--- config.mk ---
export PLATFORM = asap7
export DESIGN_NAME = uart_rx_fifo
export DESIGN_NICKNAME = d
export VERILOG_FILES = /design/src/rtl/uart_rx_fifo.sv
export SDC_FILE = /design/constraint.sdc
export NUM_CORES = 1
export LEC_CHECK = 0
export BUFFER_PORTS_ARGS = -buffer_cell BUFx4_ASAP7_75t_R
export CORE_MARGIN = 2
export CORE_UTILIZATION = 35
export CORNER = TC
export CTS_BUF_LIST = BUFx8_ASAP7_75t_R
export CTS_CLUSTER_DIAMETER = 40
export CTS_CLUSTER_SIZE = 30
export DETAILED_ROUTE_END_ITERATION = 16
export SLEW_MARGIN = 5
export SYNTH_ARGS = -nofsm -noshare
export SYNTH_HDL_FRONTEND = slang
export SYNTH_SLANG_ARGS = --single-unit
--- constraint.sdc ---
# times in ps, capacitances in fF
create_clock -name clki -period 550 [get_ports clki]
set_clock_uncertainty 15 [all_clocks]
set_input_delay 55 -clock clki [delete_from_list [all_inputs] [get_ports clki]]
set_output_delay 55 -clock clki [all_outputs]
set_load 5 [all_outputs]
--- src/rtl/uart_rx_fifo.sv ---
// uart_rx_fifo
// Receive buffer between the UART receiver and the CPU I/O decoder. Each new
// byte flagged by the UART is captured, acknowledged with a one-cycle pulse
// and queued; the CPU drains the queue through its data-register read strobe.
//
// Ports:
//   clki      system clock
//   rst       asynchronous active-high reset
//   rx_data   byte from the UART receiver, valid while rx_new is high
//   rx_new    UART "byte available" level flag
//   rx_ack    one-cycle pulse back to the UART that clears rx_new
//   bus_rd    CPU read strobe for the data register (level, many clki long)
//   bus_clr   one-cycle pulse clearing the overflow flag
//   data_out  byte at the FIFO head, 0 when empty
//   empty     FIFO holds no entries
//   full      FIFO holds DEPTH entries
//   count     number of stored entries, 0..DEPTH
//   overflow  sticky: a byte was dropped because the FIFO was full
module uart_rx_fifo #(
    parameter int DEPTH = 16,
    parameter int AW    = 4
) (
    input  logic          clki,
    input  logic          rst,
    input  logic [7:0]    rx_data,
    input  logic          rx_new,
    output logic          rx_ack,
    input  logic          bus_rd,
    input  logic          bus_clr,
    output logic [7:0]    data_out,
    output logic          empty,
    output logic          full,
    output logic [AW:0]   count,
    output logic          overflow
);

    localparam logic [AW:0] FULL_CNT = (AW+1)'(DEPTH);

    logic [7:0]    mem [DEPTH];
    logic [AW-1:0] wp;
    logic [AW-1:0] rp;
    logic          rx_new_q;
    logic          bus_rd_q;

    logic push_req;
    logic pop_req;
    logic do_push;
    logic do_pop;
    logic drop;

    // Both strobes are levels held far longer than a clki cycle; only their
    // rising edge counts as a request.
    assign push_req = rx_new & ~rx_new_q;
    assign pop_req  = bus_rd & ~bus_rd_q;

    assign empty = (count == '0);
    assign full  = (count == FULL_CNT);

    assign do_pop  = pop_req & ~empty;
    // A pop on the same edge frees the slot, so a push into a full FIFO
    // is still accepted in that case.
    assign do_push = push_req & (~full | do_pop);
    assign drop    = push_req & ~do_push;

    assign data_out = empty ? 8'h00 : mem[rp];

    always_ff @(posedge clki) begin
        if (do_push) begin
            mem[wp] <= rx_data;
        end
    end

    always_ff @(posedge clki or posedge rst) begin
        if (rst) begin
            wp       <= '0;
            rp       <= '0;
            count    <= '0;
            rx_new_q <= 1'b0;
            bus_rd_q <= 1'b0;
            rx_ack   <= 1'b0;
            overflow <= 1'b0;
        end else begin
            rx_new_q <= rx_new;
            bus_rd_q <= bus_rd;
            // Acknowledge every request, dropped or not, so the UART never stalls.
            rx_ack   <= push_req;

            if (do_push) begin
                wp <= wp + AW'(1);
            end
            if (do_pop) begin
                rp <= rp + AW'(1);
            end

            if (do_push && !do_pop) begin
                count <= count + (AW+1)'(1);
            end else if (do_pop && !do_push) begin
                count <= count - (AW+1)'(1);
            end

            if (drop) begin
                overflow <= 1'b1;
            end else if (bus_clr) begin
                overflow <= 1'b0;
            end
        end
    end

endmodule

# Yosys cells after proc, flatten, opt, wreduce, memory -nomap -nowiden
# Memory sizes are Yosys's and may differ from the RTL's.
# Index checks and enable logic that the tools add are counted.
# totals
ff_bits	17
ram_bits	128
in_bits	13
out_inout_bits	17
wordCells	38
memories	1
# mem_list
name	depth	width	rd	rd_clocked_by_memory_dff	write_ports	line	source
mem	16	8	1	0	1	39	logic [7:0] mem [DEPTH];
# classes
addsub	4
n_eq_ne	1
n_mux	7
bitwise_logic	11
reduce_logical	7
# op_table
op	n
5-bit two-way mux	2
4-bit by 1-bit adder with 4-bit output, second input constant	2
8-bit two-way mux	1
5-bit by 1-bit adder with 5-bit output, second input constant	1
1-bit AND	5
5-bit equality test, second input constant	1
5-bit zero test	1
1-bit inverter	5
5-bit by 1-bit subtractor with 5-bit output, second input constant	1
1-bit two-way mux	4
2-bit nonzero test	2
1-bit logical AND	2
1-bit zero test	2
1-bit bitwise OR	1

# Longest topological paths before layout
# Gate-level depths: netlist (run 1).
# depth
ltp_word	9
depth_mapped	10
mapped_depth_nobuf	8

# Worst setup path before layout (run 1)
# No wires, ideal clock.
# synth_timing
path_kind	reg2reg
startpoint	reg count[2]
endpoint	reg count[3]
setup_ps	28.1
arrival_ps	330.2
required_time_ps	506.9
slack_ps	176.7
path_stages_with_launch	10
path_buffers	1
period_less_slack_ps	373.3
path_cell_list	DFFASRHQNx1 > AND4x2 > NAND2x1 > OA211x2 > BUFx4f > MAJx2 > FAx1 > NOR2x1 > AO32x1 > XNOR2x1
# synth_via
elab_chain_cells	8
elab_cells_between_ends	16
classes_between	add/sub: 2; eq/ne: 1; mux: 2; bitwise: 5; reduce/logical: 6
# synth_rtl
element	line	source
start: declaration	33	output logic [AW:0] count,
start signal: assignment	96	count <= count + (AW+1)'(1);
start signal: assignment	98	count <= count - (AW+1)'(1);
5-bit zero test	56	assign empty = (count == '0);
1-bit inverter	59	assign do_pop = pop_req & ~empty;
1-bit AND	59	
1-bit bitwise OR	62	assign do_push = push_req & (~full | do_pop);
1-bit AND	62	
1-bit zero test	97	end else if (do_pop && !do_push) begin
1-bit logical AND	97	
2-bit nonzero test (no line)	--	
# Parallel ways exist; a longest one is shown, timed or not. The select of a mux whose other input is x is not followed.
# A chain may end at the register's enable or synchronous reset.

# Worst setup path in the final report (run 1)
# layout_timing
startpoint	reg rp[0]
endpoint	out data_out[5]
# layout_via
elab_chain_cells	2
# layout_rtl
element	line	source
start: declaration	41	logic [AW-1:0] rp;
start signal: assignment	92	rp <= rp + AW'(1);
memory 16 x 8 bit	--	
8-bit two-way mux	65	assign data_out = empty ? 8'h00 : mem[rp];
end: declaration	30	output logic [7:0] data_out,
# No other way between the ends.

==> impl_metrics.toml, run 1 <==
[critical_path]
startpoint_type = "flop"
cp.required_ps = 480
end_kind = "output pin"
startpoint = "rp[0]$_DFFE_PP0P_"
reg2reg_depth = 8
cp.arrival_ps = 390
cp-endpoint = "data_out[5]"
r2r_slack_ps = 169
r2r-end = "count[3]$_DFFE_PP0P_"
worstReg2RegStart = "count[0]$_DFFE_PP0P_"
crit_fanout = 33
crit_type = "flop to output pin"

[synth]
yosys-top-cells-count = "NAND2x1, DFFHQNx1, INVx1"
synth_cell_type_count = 38
yosysWarningCount = 1
yosys-top-cells-area = "DFFHQNx1, NAND2x1, OA211x2, OA21x2, DFFASRHQNx1"
synth_seq_cells = 145
synth_xor_area_share_pct = 1.592
synthFlopType = "DFFHQNx1"
synth_compound_area_share_pct = 22.96
synth_comb_area_leader = "compound AO/OA/AOI/OAI gates"
synth-simple-area-share_pct = 21.82
synthArstFlopShare_pct = 11.72
synthCells = 776
avgSynthCellArea_um2 = 0.1322
synth_top_area_share_pct = 36.39
synthAdderAreaFrac_pct = 0.3269
yosysTopAreaCell = "DFFHQNx1"
yosysSeqAreaShare_pct = 42.67
synth_area_um2 = 102.6
synth.most_common_cell = "NAND2x1"

[route]
dr_wl_m4_um = 121
dr_wl_m3_um = 906
wire_per_inst_um = 2.133
via_per_inst = 7.111
vias = 6521
drt_iter0_drc = 173
routed_wirelength_mm = 1.956
wl_m2_um = 893
route.detailed.drc = 0
dr.pass1.iters = 4
ant_nets = 0

[sta]
rsz0062_at_grt = "no"
holdWs_ps = 3.447
worst_pin_slew_ps = 211.5
max_freq_ghz = 2.172
setup_viol = 0
relSlewSlack_pct = 33.89
fin_ws_ps = 89.64
drv_slew = 0
period_share_pct = 83.70
setup_tns_ps = 0
finalCriticalPeriod_ps = 460.4
hold_viol = 0

[placed_design]
placed_cells = 880
hpwlAfterDp_mm = 1.231
post_dp_cell_area_um2 = 102.8
place_ws_ps = 162.0
port_buffers = 29
routabilityCongestion = 0.5334

[min_path]
hold_class = "input pin to flop"
hold_path_depth = 3
min-delay-start = "bus_clr"

[cells_and_area]
syn_to_final_growth_pct = 5.785
nNetsFinal = 794
nFillCells = 1350
drive_above_1_share_pct = 31.15
final_cell_area_um2 = 108.5
diodes = 0
post-route-util_pct = 37.98
layout.cells.non_filler = 917

[cts]
cts_setup_buffers = 0
clk_pin_slew_ps = 19
insertion_delay_ps = 64
htree_levels = 4
cts-root-buf = "BUFx8"
cts_made_buffers = 17
cts_tree = "done"
clk_path_buf_depth = 2
cts.sinks = 145

[power]
intPower_mw = 1.124
p_per_area_mw_per_mm2 = 15960
comb_power_share_pct = 43.8
seqPwrFrac_pct = 40.7
pwr-share-clk_pct = 15.5
swShare_pct = 35.06
ir_worst_vdd_v = 0.004754
p_leak_nw = 84.28
p_total_mw = 1.732
power.switching_mw = 0.6072

[global_routing]
grt_pass1_wl_mm = 3.021
grt-ovfl-total = 0
grt_max_degree = 101
track_usage_pct = 5.254
grt_pass1_vias = 5630

[die]
start_util_pct = 35.91
core_region_area_um2 = 285.7
die_h_um = 21.12
die_area_um2 = 446.0
std_cell_rows = 62
die_w_um = 21.12
pin_count = 30

[run]
max_cap_violations = 0

[outcome]
outcome = "completed"
[timing repair]
action	4_1_cts	5_1_grt
resized for setup	0	0
hold endpoints to repair	3	0
hold buffers	5	0
[cells by family (layout without fill, tap and decap cells)]
family | count (synthesis) | in the layout
AO/OA/AOI/OAI | 221 | 221
XOR/XNOR | 10 | 10
adder cells (fa/ha/maj) | 2 | 2
buffers and inverters | 148 | 149
flip-flops | 145 | 145
other | 1 | 17
AND/OR/NAND/NOR | 249 | 249
[final cells by class]
cell class	instances	area, um2	share of cell area (%)
Tie cell	17	0.7436	0.6853
Sequential cell	145	43.77	40.34
Multi-Input combinational cell	482	47.90	44.14
Tap cell	124	3.616	3.332
Clock buffer	18	3.149	2.902
Timing Repair Buffer	37	3.645	3.359
Inverter	80	3.543	3.265
Clock inverter	14	2.143	1.975
[cells in the final DEF (no fill, tap or decap), types with 3 or more instances in the layout]
cell	count
AND2x2	4
AND3x1	13
AND4x1	7
AO21x1	59
BUFx2	5
BUFx4	29
BUFx8	18
DFFASRHQNx1	17
DFFHQNx1	128
INVx1	78
INVx3	3
INVx4	3
INVx6	4
NAND2x1	142
NOR2x1	61
OA211x2	66
OA21x2	73
OA33x2	16
OAI21x1	3
OR2x2	4
OR3x1	6
OR4x1	6
TIEHIx1	17
XNOR2x2	7
[sequential cells by signal (all words and copies together) (netlist names)]
signal,flops
mem,128
rp,4
wp,4
rx_new_q,1
overflow,1
count,5
rx_ack,1
bus_rd_q,1
[worst min-delay path by stage]
stage / to
floorplan: bus_rd_q$_DFF_PP0_
global placement: overflow$_DFFE_PP0P_
detailed placement: overflow$_DFFE_PP0P_
CTS: overflow$_DFFE_PP0P_
global route: overflow$_DFFE_PP0P_
finish: overflow$_DFFE_PP0P_
[worst max-delay path, stage by stage, from the launching register on]
cell,delay (ps)
DFFASRHQNx1,60
INVx1,75
OA211x2,85
OA33x2,43
AND3x1,21
BUFx4,32
[routing by layer]
metal	global-route usage [%]	share of wire (%)	vias to the layer above
M3	10.05	46	245
M7	0	0	-
M5	1.195	1.8	0
M2	12.65	46	3670
M6	0	0	0
M4	1.671	6.2	36
M1	-	-	2570
[power by group through the flow]
stage,combinational [mW],clock [mW],sequential [mW]
2_1_floorplan,0.680,0,0.699
3_3_place_gp,0.758,0,0.718
3_5_place_dp,0.761,0,0.717
4_1_cts,0.764,0.271,0.706
5_1_grt,0.798,0.280,0.715
6_report,0.759,0.268,0.705
Note: power is estimated with default switching activity, not from simulation.
==> run 2, diff against run 1 <==
- ABC_AREA: not set -> 1
- clock period: 550 -> 375 ps (I/O delays scaled with it)
==> impl_metrics.toml, run 2 <==
[synth]
avgSynthCellArea_um2 = 0.1345
synthArstFlopShare_pct = 11.72
synth_seq_cells = 145
synth.most_common_cell = "AO21x1"
synth_cell_type_count = 26
yosysSeqAreaShare_pct = 44.02
synth_top_area_share_pct = 37.54
synthCells = 739
synth_area_um2 = 99.42
yosysTopAreaCell = "DFFHQNx1"
synthFlopType = "DFFHQNx1"
yosysWarningCount = 1
yosys-top-cells-count = "AO21x1, NAND2x1, OA21x2"
yosys-top-cells-area = "DFFHQNx1, AO21x1, OA21x2, NAND2x1, DFFASRHQNx1"

[cts]
insertion_delay_ps = 65
cts-root-buf = "BUFx8"
clk_pin_slew_ps = 20
cts_made_buffers = 17
htree_levels = 4
clk_path_buf_depth = 2
cts.sinks = 145
cts_tree = "done"

[placed_design]
hpwlAfterDp_mm = 1.271
place_ws_ps = 8.541
port_buffers = 29
routabilityCongestion = 0.5334

[cells_and_area]
syn_to_final_growth_pct = 12.27
layout_common_cells = "AO21x1, NAND2x1, OA21x2, DFFHQNx1, INVx1"
drive_above_1_share_pct = 33.17
register_area_um2 = 43.77
nNetsFinal = 803
multi_input_area_um2 = 50.18
post-route-util_pct = 40.36
diodes = 0
reg_top3 = "mem (128), count (5)"
largest_register_ffs = 128
nFillCells = 1348
top_register = "mem"
final_common_cell = "AO21x1"

[sta]
finalCriticalPeriod_ps = 384.2
rsz0062_at_grt = "yes"
hold_viol = 0
max_freq_ghz = 2.603
drv_slew = 0
fin_ws_ps = -9.172
period_share_pct = 102.4
setup_viol = 8
worst_pin_slew_ps = 161.5
holdWs_ps = 2.731
relSlewSlack_pct = 49.53

[route]
wire_per_inst_um = 2.345
dr.pass1.iters = 3
dr_wl_m3_mm = 1.009
route.detailed.drc = 0
dr_wl_m4_um = 135
vias = 6664
wl_m2_um = 973
drt_iter0_drc = 131
ant_nets = 0
via_per_inst = 7.212
routed_wirelength_mm = 2.167

[critical_path]
cp.required_ps = 323
crit_fanout = 8
startpoint_type = "flop"
cp_cell_sequence = "BUFx3 -> INVx5 -> BUFx12f -> AO21x1 -> AO21x1 -> NAND2x1 -> NAND2x1 -> AO21x2 -> AOI21x1 -> BUFx6f"
slowest_delay_ps = 63
r2r_slack_ps = 18
worstSetupPathDepth = 10
reg2reg_depth = 10
critPathTopFamily = "compound AO/OA/AOI/OAI gates"
crit_type = "flop to output pin"
cp.arrival_ps = 332
end_kind = "output pin"
crit_slowest_cell = "DFFASRHQNx1"
crit_buf_inv = 4

[global_routing]
grt_max_degree = 22
grt_pass1_wl_mm = 3.298
track_usage_pct = 6.078
grt-ovfl-total = 0
grt_pass1_vias = 5815

[run]
max_cap_violations = 0

[die]
die_w_um = 20.85
std_cell_rows = 61
die_h_um = 20.85
die_area_um2 = 434.9
pin_count = 30
start_util_pct = 35.94
core_region_area_um2 = 276.6

[outcome]
outcome = "finished with violations"
violations = "negative setup slack"

[min_path]
hold_class = "input pin to asynchronous set/reset pin"

[power]
p_per_area_mw_per_mm2 = 24300
ir_worst_vdd_v = 0.005082
p_leak_nw = 92.19
run 2: changes by cell type after synthesis, moves of 8 or more:
cell     before  now
NOR2x1       61    8
BUFx3        12    4
XOR2x2        1   10
NAND2x2       1   15
AND3x1       13    2
OA211x2      66    0
INVx1        78   23
AOI21x1       0   11
OA33x2       16    0
OA21x2       73  129
AO21x1       59  177
run 2: through the flow:
stage	total power, mW	cell area (um2)	instances	setup TNS, ps
floorplan	2.050	100.2	755	0
global placement	2.233	103.7	870	0
detailed placement	2.235	103.7	870	0
CTS	2.711	111.1	920	-80.64
global route	2.804	111.6	924	-163.5
finish	2.713	111.6	924	-57.97
run 2: timing repair:
item                                    in CTS  in global routing
setup buffers                                2                  3
resized for setup                           49                  4
hold endpoints to repair                     4                  1
hold buffers                                 7                  1
endpoints found under the setup margin       8                 84
pin swaps                                   12                 15
gates cloned                                 9                  0
run 2: worst register-to-register path, delay by kind of cell (launching register included):
kind | cells | stage delay, ps
AND/OR/NAND/NOR | 4 | 91
adder cells (fa/ha/maj) | 1 | 30
XOR/XNOR | 1 | 22
buffers and inverters | 1 | 19
flip-flops | 1 | 76
AO/OA/AOI/OAI | 3 | 89
run 2: power by group:
| group | switching, mW | total [mW] | internal, mW |
|---|---|---|---|
| sequential | 0.147 | 0.969 | 0.822 |
| combinational | 0.623 | 1.37 | 0.745 |
| clock | 0.188 | 0.375 | 0.187 |
| total | 0.959 | 2.71 | 1.75 |
run 2: layer usage:
metal	track usage (%)	share of wire (%)
M2	15.04	45
M3	11.49	47
M4	1.477	6.2
M5	1.638	2.3
M6	0	0
M7	0	0
run 2: cells by family (layout without fill, tap and decap cells):
| logic type | count (synthesis) | count (layout) | share of synthesized area, % |
|---|---|---|---|
| adders and majority gates | 2 | 2 | 0.3373 |
| other | 1 | 17 | 0.04399 |
| xor gates and xnor gates | 10 | 10 | 1.613 |
| DFF | 145 | 145 | 44.02 |
| AOI/OAI and AO/OA | 320 | 320 | 30.49 |
| and+or+nand+nor | 186 | 186 | 17.95 |
| buffers and inverters | 75 | 122 | 5.543 |
run 2: path summary, 6_finish.rpt:
| kind | end | from |
|---|---|---|
| max | data_out[6] | rp[0]$_DFFE_PP0P_ |
| min | rx_ack$_DFF_PP0_ | rst |
| max reg2reg | count[3]$_DFFE_PP0P_ | count[0]$_DFFE_PP0P_ |
| min reg2reg | mem[14][5]$_DFFE_PP_ | mem[14][5]$_DFFE_PP_ |
| max in group asynchronous | wp[2]$_DFFE_PP0P_ | rst |
| min in group clki | mem[0][5]$_DFFE_PP_ | rx_data[5] |
run 2: layout make-up:
type / instances / area share, %
well taps: 122 / 3.187
inverters: 23 / 0.9535
clock inverters: 13 / 0.9796
flip-flops and latches: 145 / 39.21
repair buffers: 67 / 7.066
multi-input cells: 518 / 44.96
tie cells: 17 / 0.6661
clock buffers: 19 / 2.978
==> run 3, diff against run 2 <==
- CORE_UTILIZATION: 35 -> 45
- PLACE_DENSITY: not set -> 0.69
==> impl_metrics.toml, run 3 (synthesized netlist as in run 2, its figures left out) <==
[outcome]
outcome = "finished with violations"
violations = "negative setup slack"

[cells_and_area]
drive_above_1_share_pct = 33.25
top_register = "mem"
nFillCells = 1048
final_common_cell = "AO21x1"
largest_register_ffs = 128
layout.cells.non_filler = 911
reg_top3 = "mem (128), count (5)"
final_cell_area_um2 = 111.3
nNetsFinal = 804
layout_common_cells = "AO21x1, NAND2x1, OA21x2, DFFHQNx1"
diodes = 0
syn_to_final_growth_pct = 11.98

[route]
dr.pass1.iters = 4
dr_wl_m3_mm = 1.079
drt_iter0_drc = 171
ant_nets = 0
via_per_inst = 7.375
route.detailed.drc = 0
dr_wl_m4_um = 172
routed_wirelength_mm = 2.113
vias = 6719
wire_per_inst_um = 2.319
wl_m2_um = 827

[power]
power.switching_mw = 0.9567
p_per_area_mw_per_mm2 = 24440
ir_worst_vdd_v = 0.007378
p_leak_nw = 92.36
seqPwrFrac_pct = 35.8
pwr-share-clk_pct = 13.0
p_total_mw = 2.721
comb_power_share_pct = 51.2
swShare_pct = 35.16
intPower_mw = 1.764

[global_routing]
grt-ovfl-total = 0
grt_pass1_wl_mm = 3.209
grt_pass1_vias = 6056
track_usage_pct = 6.959
grt_max_degree = 32

[sta]
hold_viol = 0
worst_pin_slew_ps = 172.1
finalCriticalPeriod_ps = 390.8
period_share_pct = 104.2
drv_slew = 0
setup_viol = 8
relSlewSlack_pct = 46.23
max_freq_ghz = 2.559
fin_ws_ps = -15.81
rsz0062_at_grt = "yes"

[cts]
clk_pin_slew_ps = 17
insertion_delay_ps = 67
clk_path_buf_depth = 2
cts_tree = "done"
cts-root-buf = "BUFx8"
cts_made_buffers = 17
cts.sinks = 145
htree_levels = 4

[placed_design]
routabilityCongestion = 0.5612
placed_cells = 852
hpwlAfterDp_mm = 1.319
post_dp_cell_area_um2 = 103.0
port_buffers = 29

[die]
die_h_um = 18.86
core_region_area_um2 = 215.7
pin_count = 30
die_w_um = 18.86
std_cell_rows = 54
die_area_um2 = 355.8
start_util_pct = 46.09

[critical_path]
startpoint_type = "flop"
crit_buf_inv = 3
cp.arrival_ps = 338
cp.required_ps = 323
cpMostUsedCell = "AO21x1"
end_kind = "output pin"
crit_type = "flop to output pin"
crit_fanout = 9
cp_cell_sequence = "INVx3 -> BUFx12f -> AO21x1 -> AO21x1 -> NAND2x1 -> NAND2x1 -> AO21x1 -> AOI21x1 -> BUFx6f"
crit_slowest_cell = "DFFASRHQNx1"
slowest_delay_ps = 72
critPathTopFamily = "compound AO/OA/AOI/OAI gates"

[run]
max_cap_violations = 0

[min_path]
hold_class = "input pin to flop"
==> run 3: worst register-to-register path: stages (launching register included) <==
cell and delay, ps:
DFFASRHQNx1 74, NAND2x2 28, NOR3x2 21, AOI21x1 26
BUFx6f 24, AOI21x1 11, AOI21x1 29, FAx1 26
INVx1 22, NAND2x1 14, OA21x2 21, XOR2x2 33
==> run 3: area by class of cell <==
class                      count  area (um2)  share of cell area, %
sequential                   145       43.77                  39.31
tap                          108       3.149                  2.829
tie                           17      0.7436                 0.6679
clock buffer                  19       3.324                  2.986
multi-input combinational    518       50.17                  45.06
inverter                      23       1.064                 0.9560
clock inverter                13      0.8748                 0.7858
timing repair buffer          68       8.238                  7.399
==> run 3: final timing paths <==
path / depth (start not counted) / from / slack [ps] / to
worst max-delay path: 9 / rp[0]$_DFFE_PP0P_ / -16 / data_out[4]
worst min-delay path: 4 / bus_clr / 2 / overflow$_DFFE_PP0P_
worst max register to register: 11 / count[0]$_DFFE_PP0P_ / 15 / count[3]$_DFFE_PP0P_
worst min register to register: 2 / mem[12][3]$_DFFE_PP_ / 50 / mem[12][3]$_DFFE_PP_
max in group asynchronous: 3 / rst / 299 / rp[1]$_DFFE_PP0P_
min in group asynchronous: 3 / rst / 14 / rx_new_q$_DFF_PP0_
==> run 3: routing by layer <==
layer / share of wire [%] / GRT usage (%) / up-vias
M3: 51 / 14.54 / 354
M7: 0 / 0 / -
M4: 8.1 / 2.031 / 32
M1: - / - / 2566
M6: 0 / 0 / 0
M2: 39 / 15.61 / 3767
M5: 1.6 / 1.465 / 0
==> run 3: power groups by stage <==
stage / registers [mW] / logic, mW / clock network (mW)
floorplan: 0.972 / 1.08 / 0
global placement: 0.985 / 1.24 / 0
detailed placement: 0.987 / 1.25 / 0
CTS: 0.974 / 1.37 / 0.356
global route: 0.986 / 1.44 / 0.370
finish: 0.974 / 1.39 / 0.354
==> run 3: timing repair <==
| action | CTS | global route |
|---|---|---|
| setup buffers | 9 | 1 |
| hold buffers | 5 | 3 |
| endpoints found under the hold margin | 3 | 8 |
| pin swaps | 9 | 12 |
| gates cloned | 7 | 3 |
| setup endpoints to repair | 9 | 9 |
| resized for setup | 55 | 6 |
==> run 3: through the flow <==
stage	hold WS [ps]	setup slack, ps	utilization [%]	setup TNS, ps
floorplan	12.12	0.8649	-	0
global placement	36.16	13.25	47.73	0
detailed placement	36.24	-4.273	47.73	-4.273
CTS	0.07713	-9.870	51.35	-63.81
global route	0.5541	-24.29	51.61	-176.8
finish	2.109	-15.81	51.61	-116.1
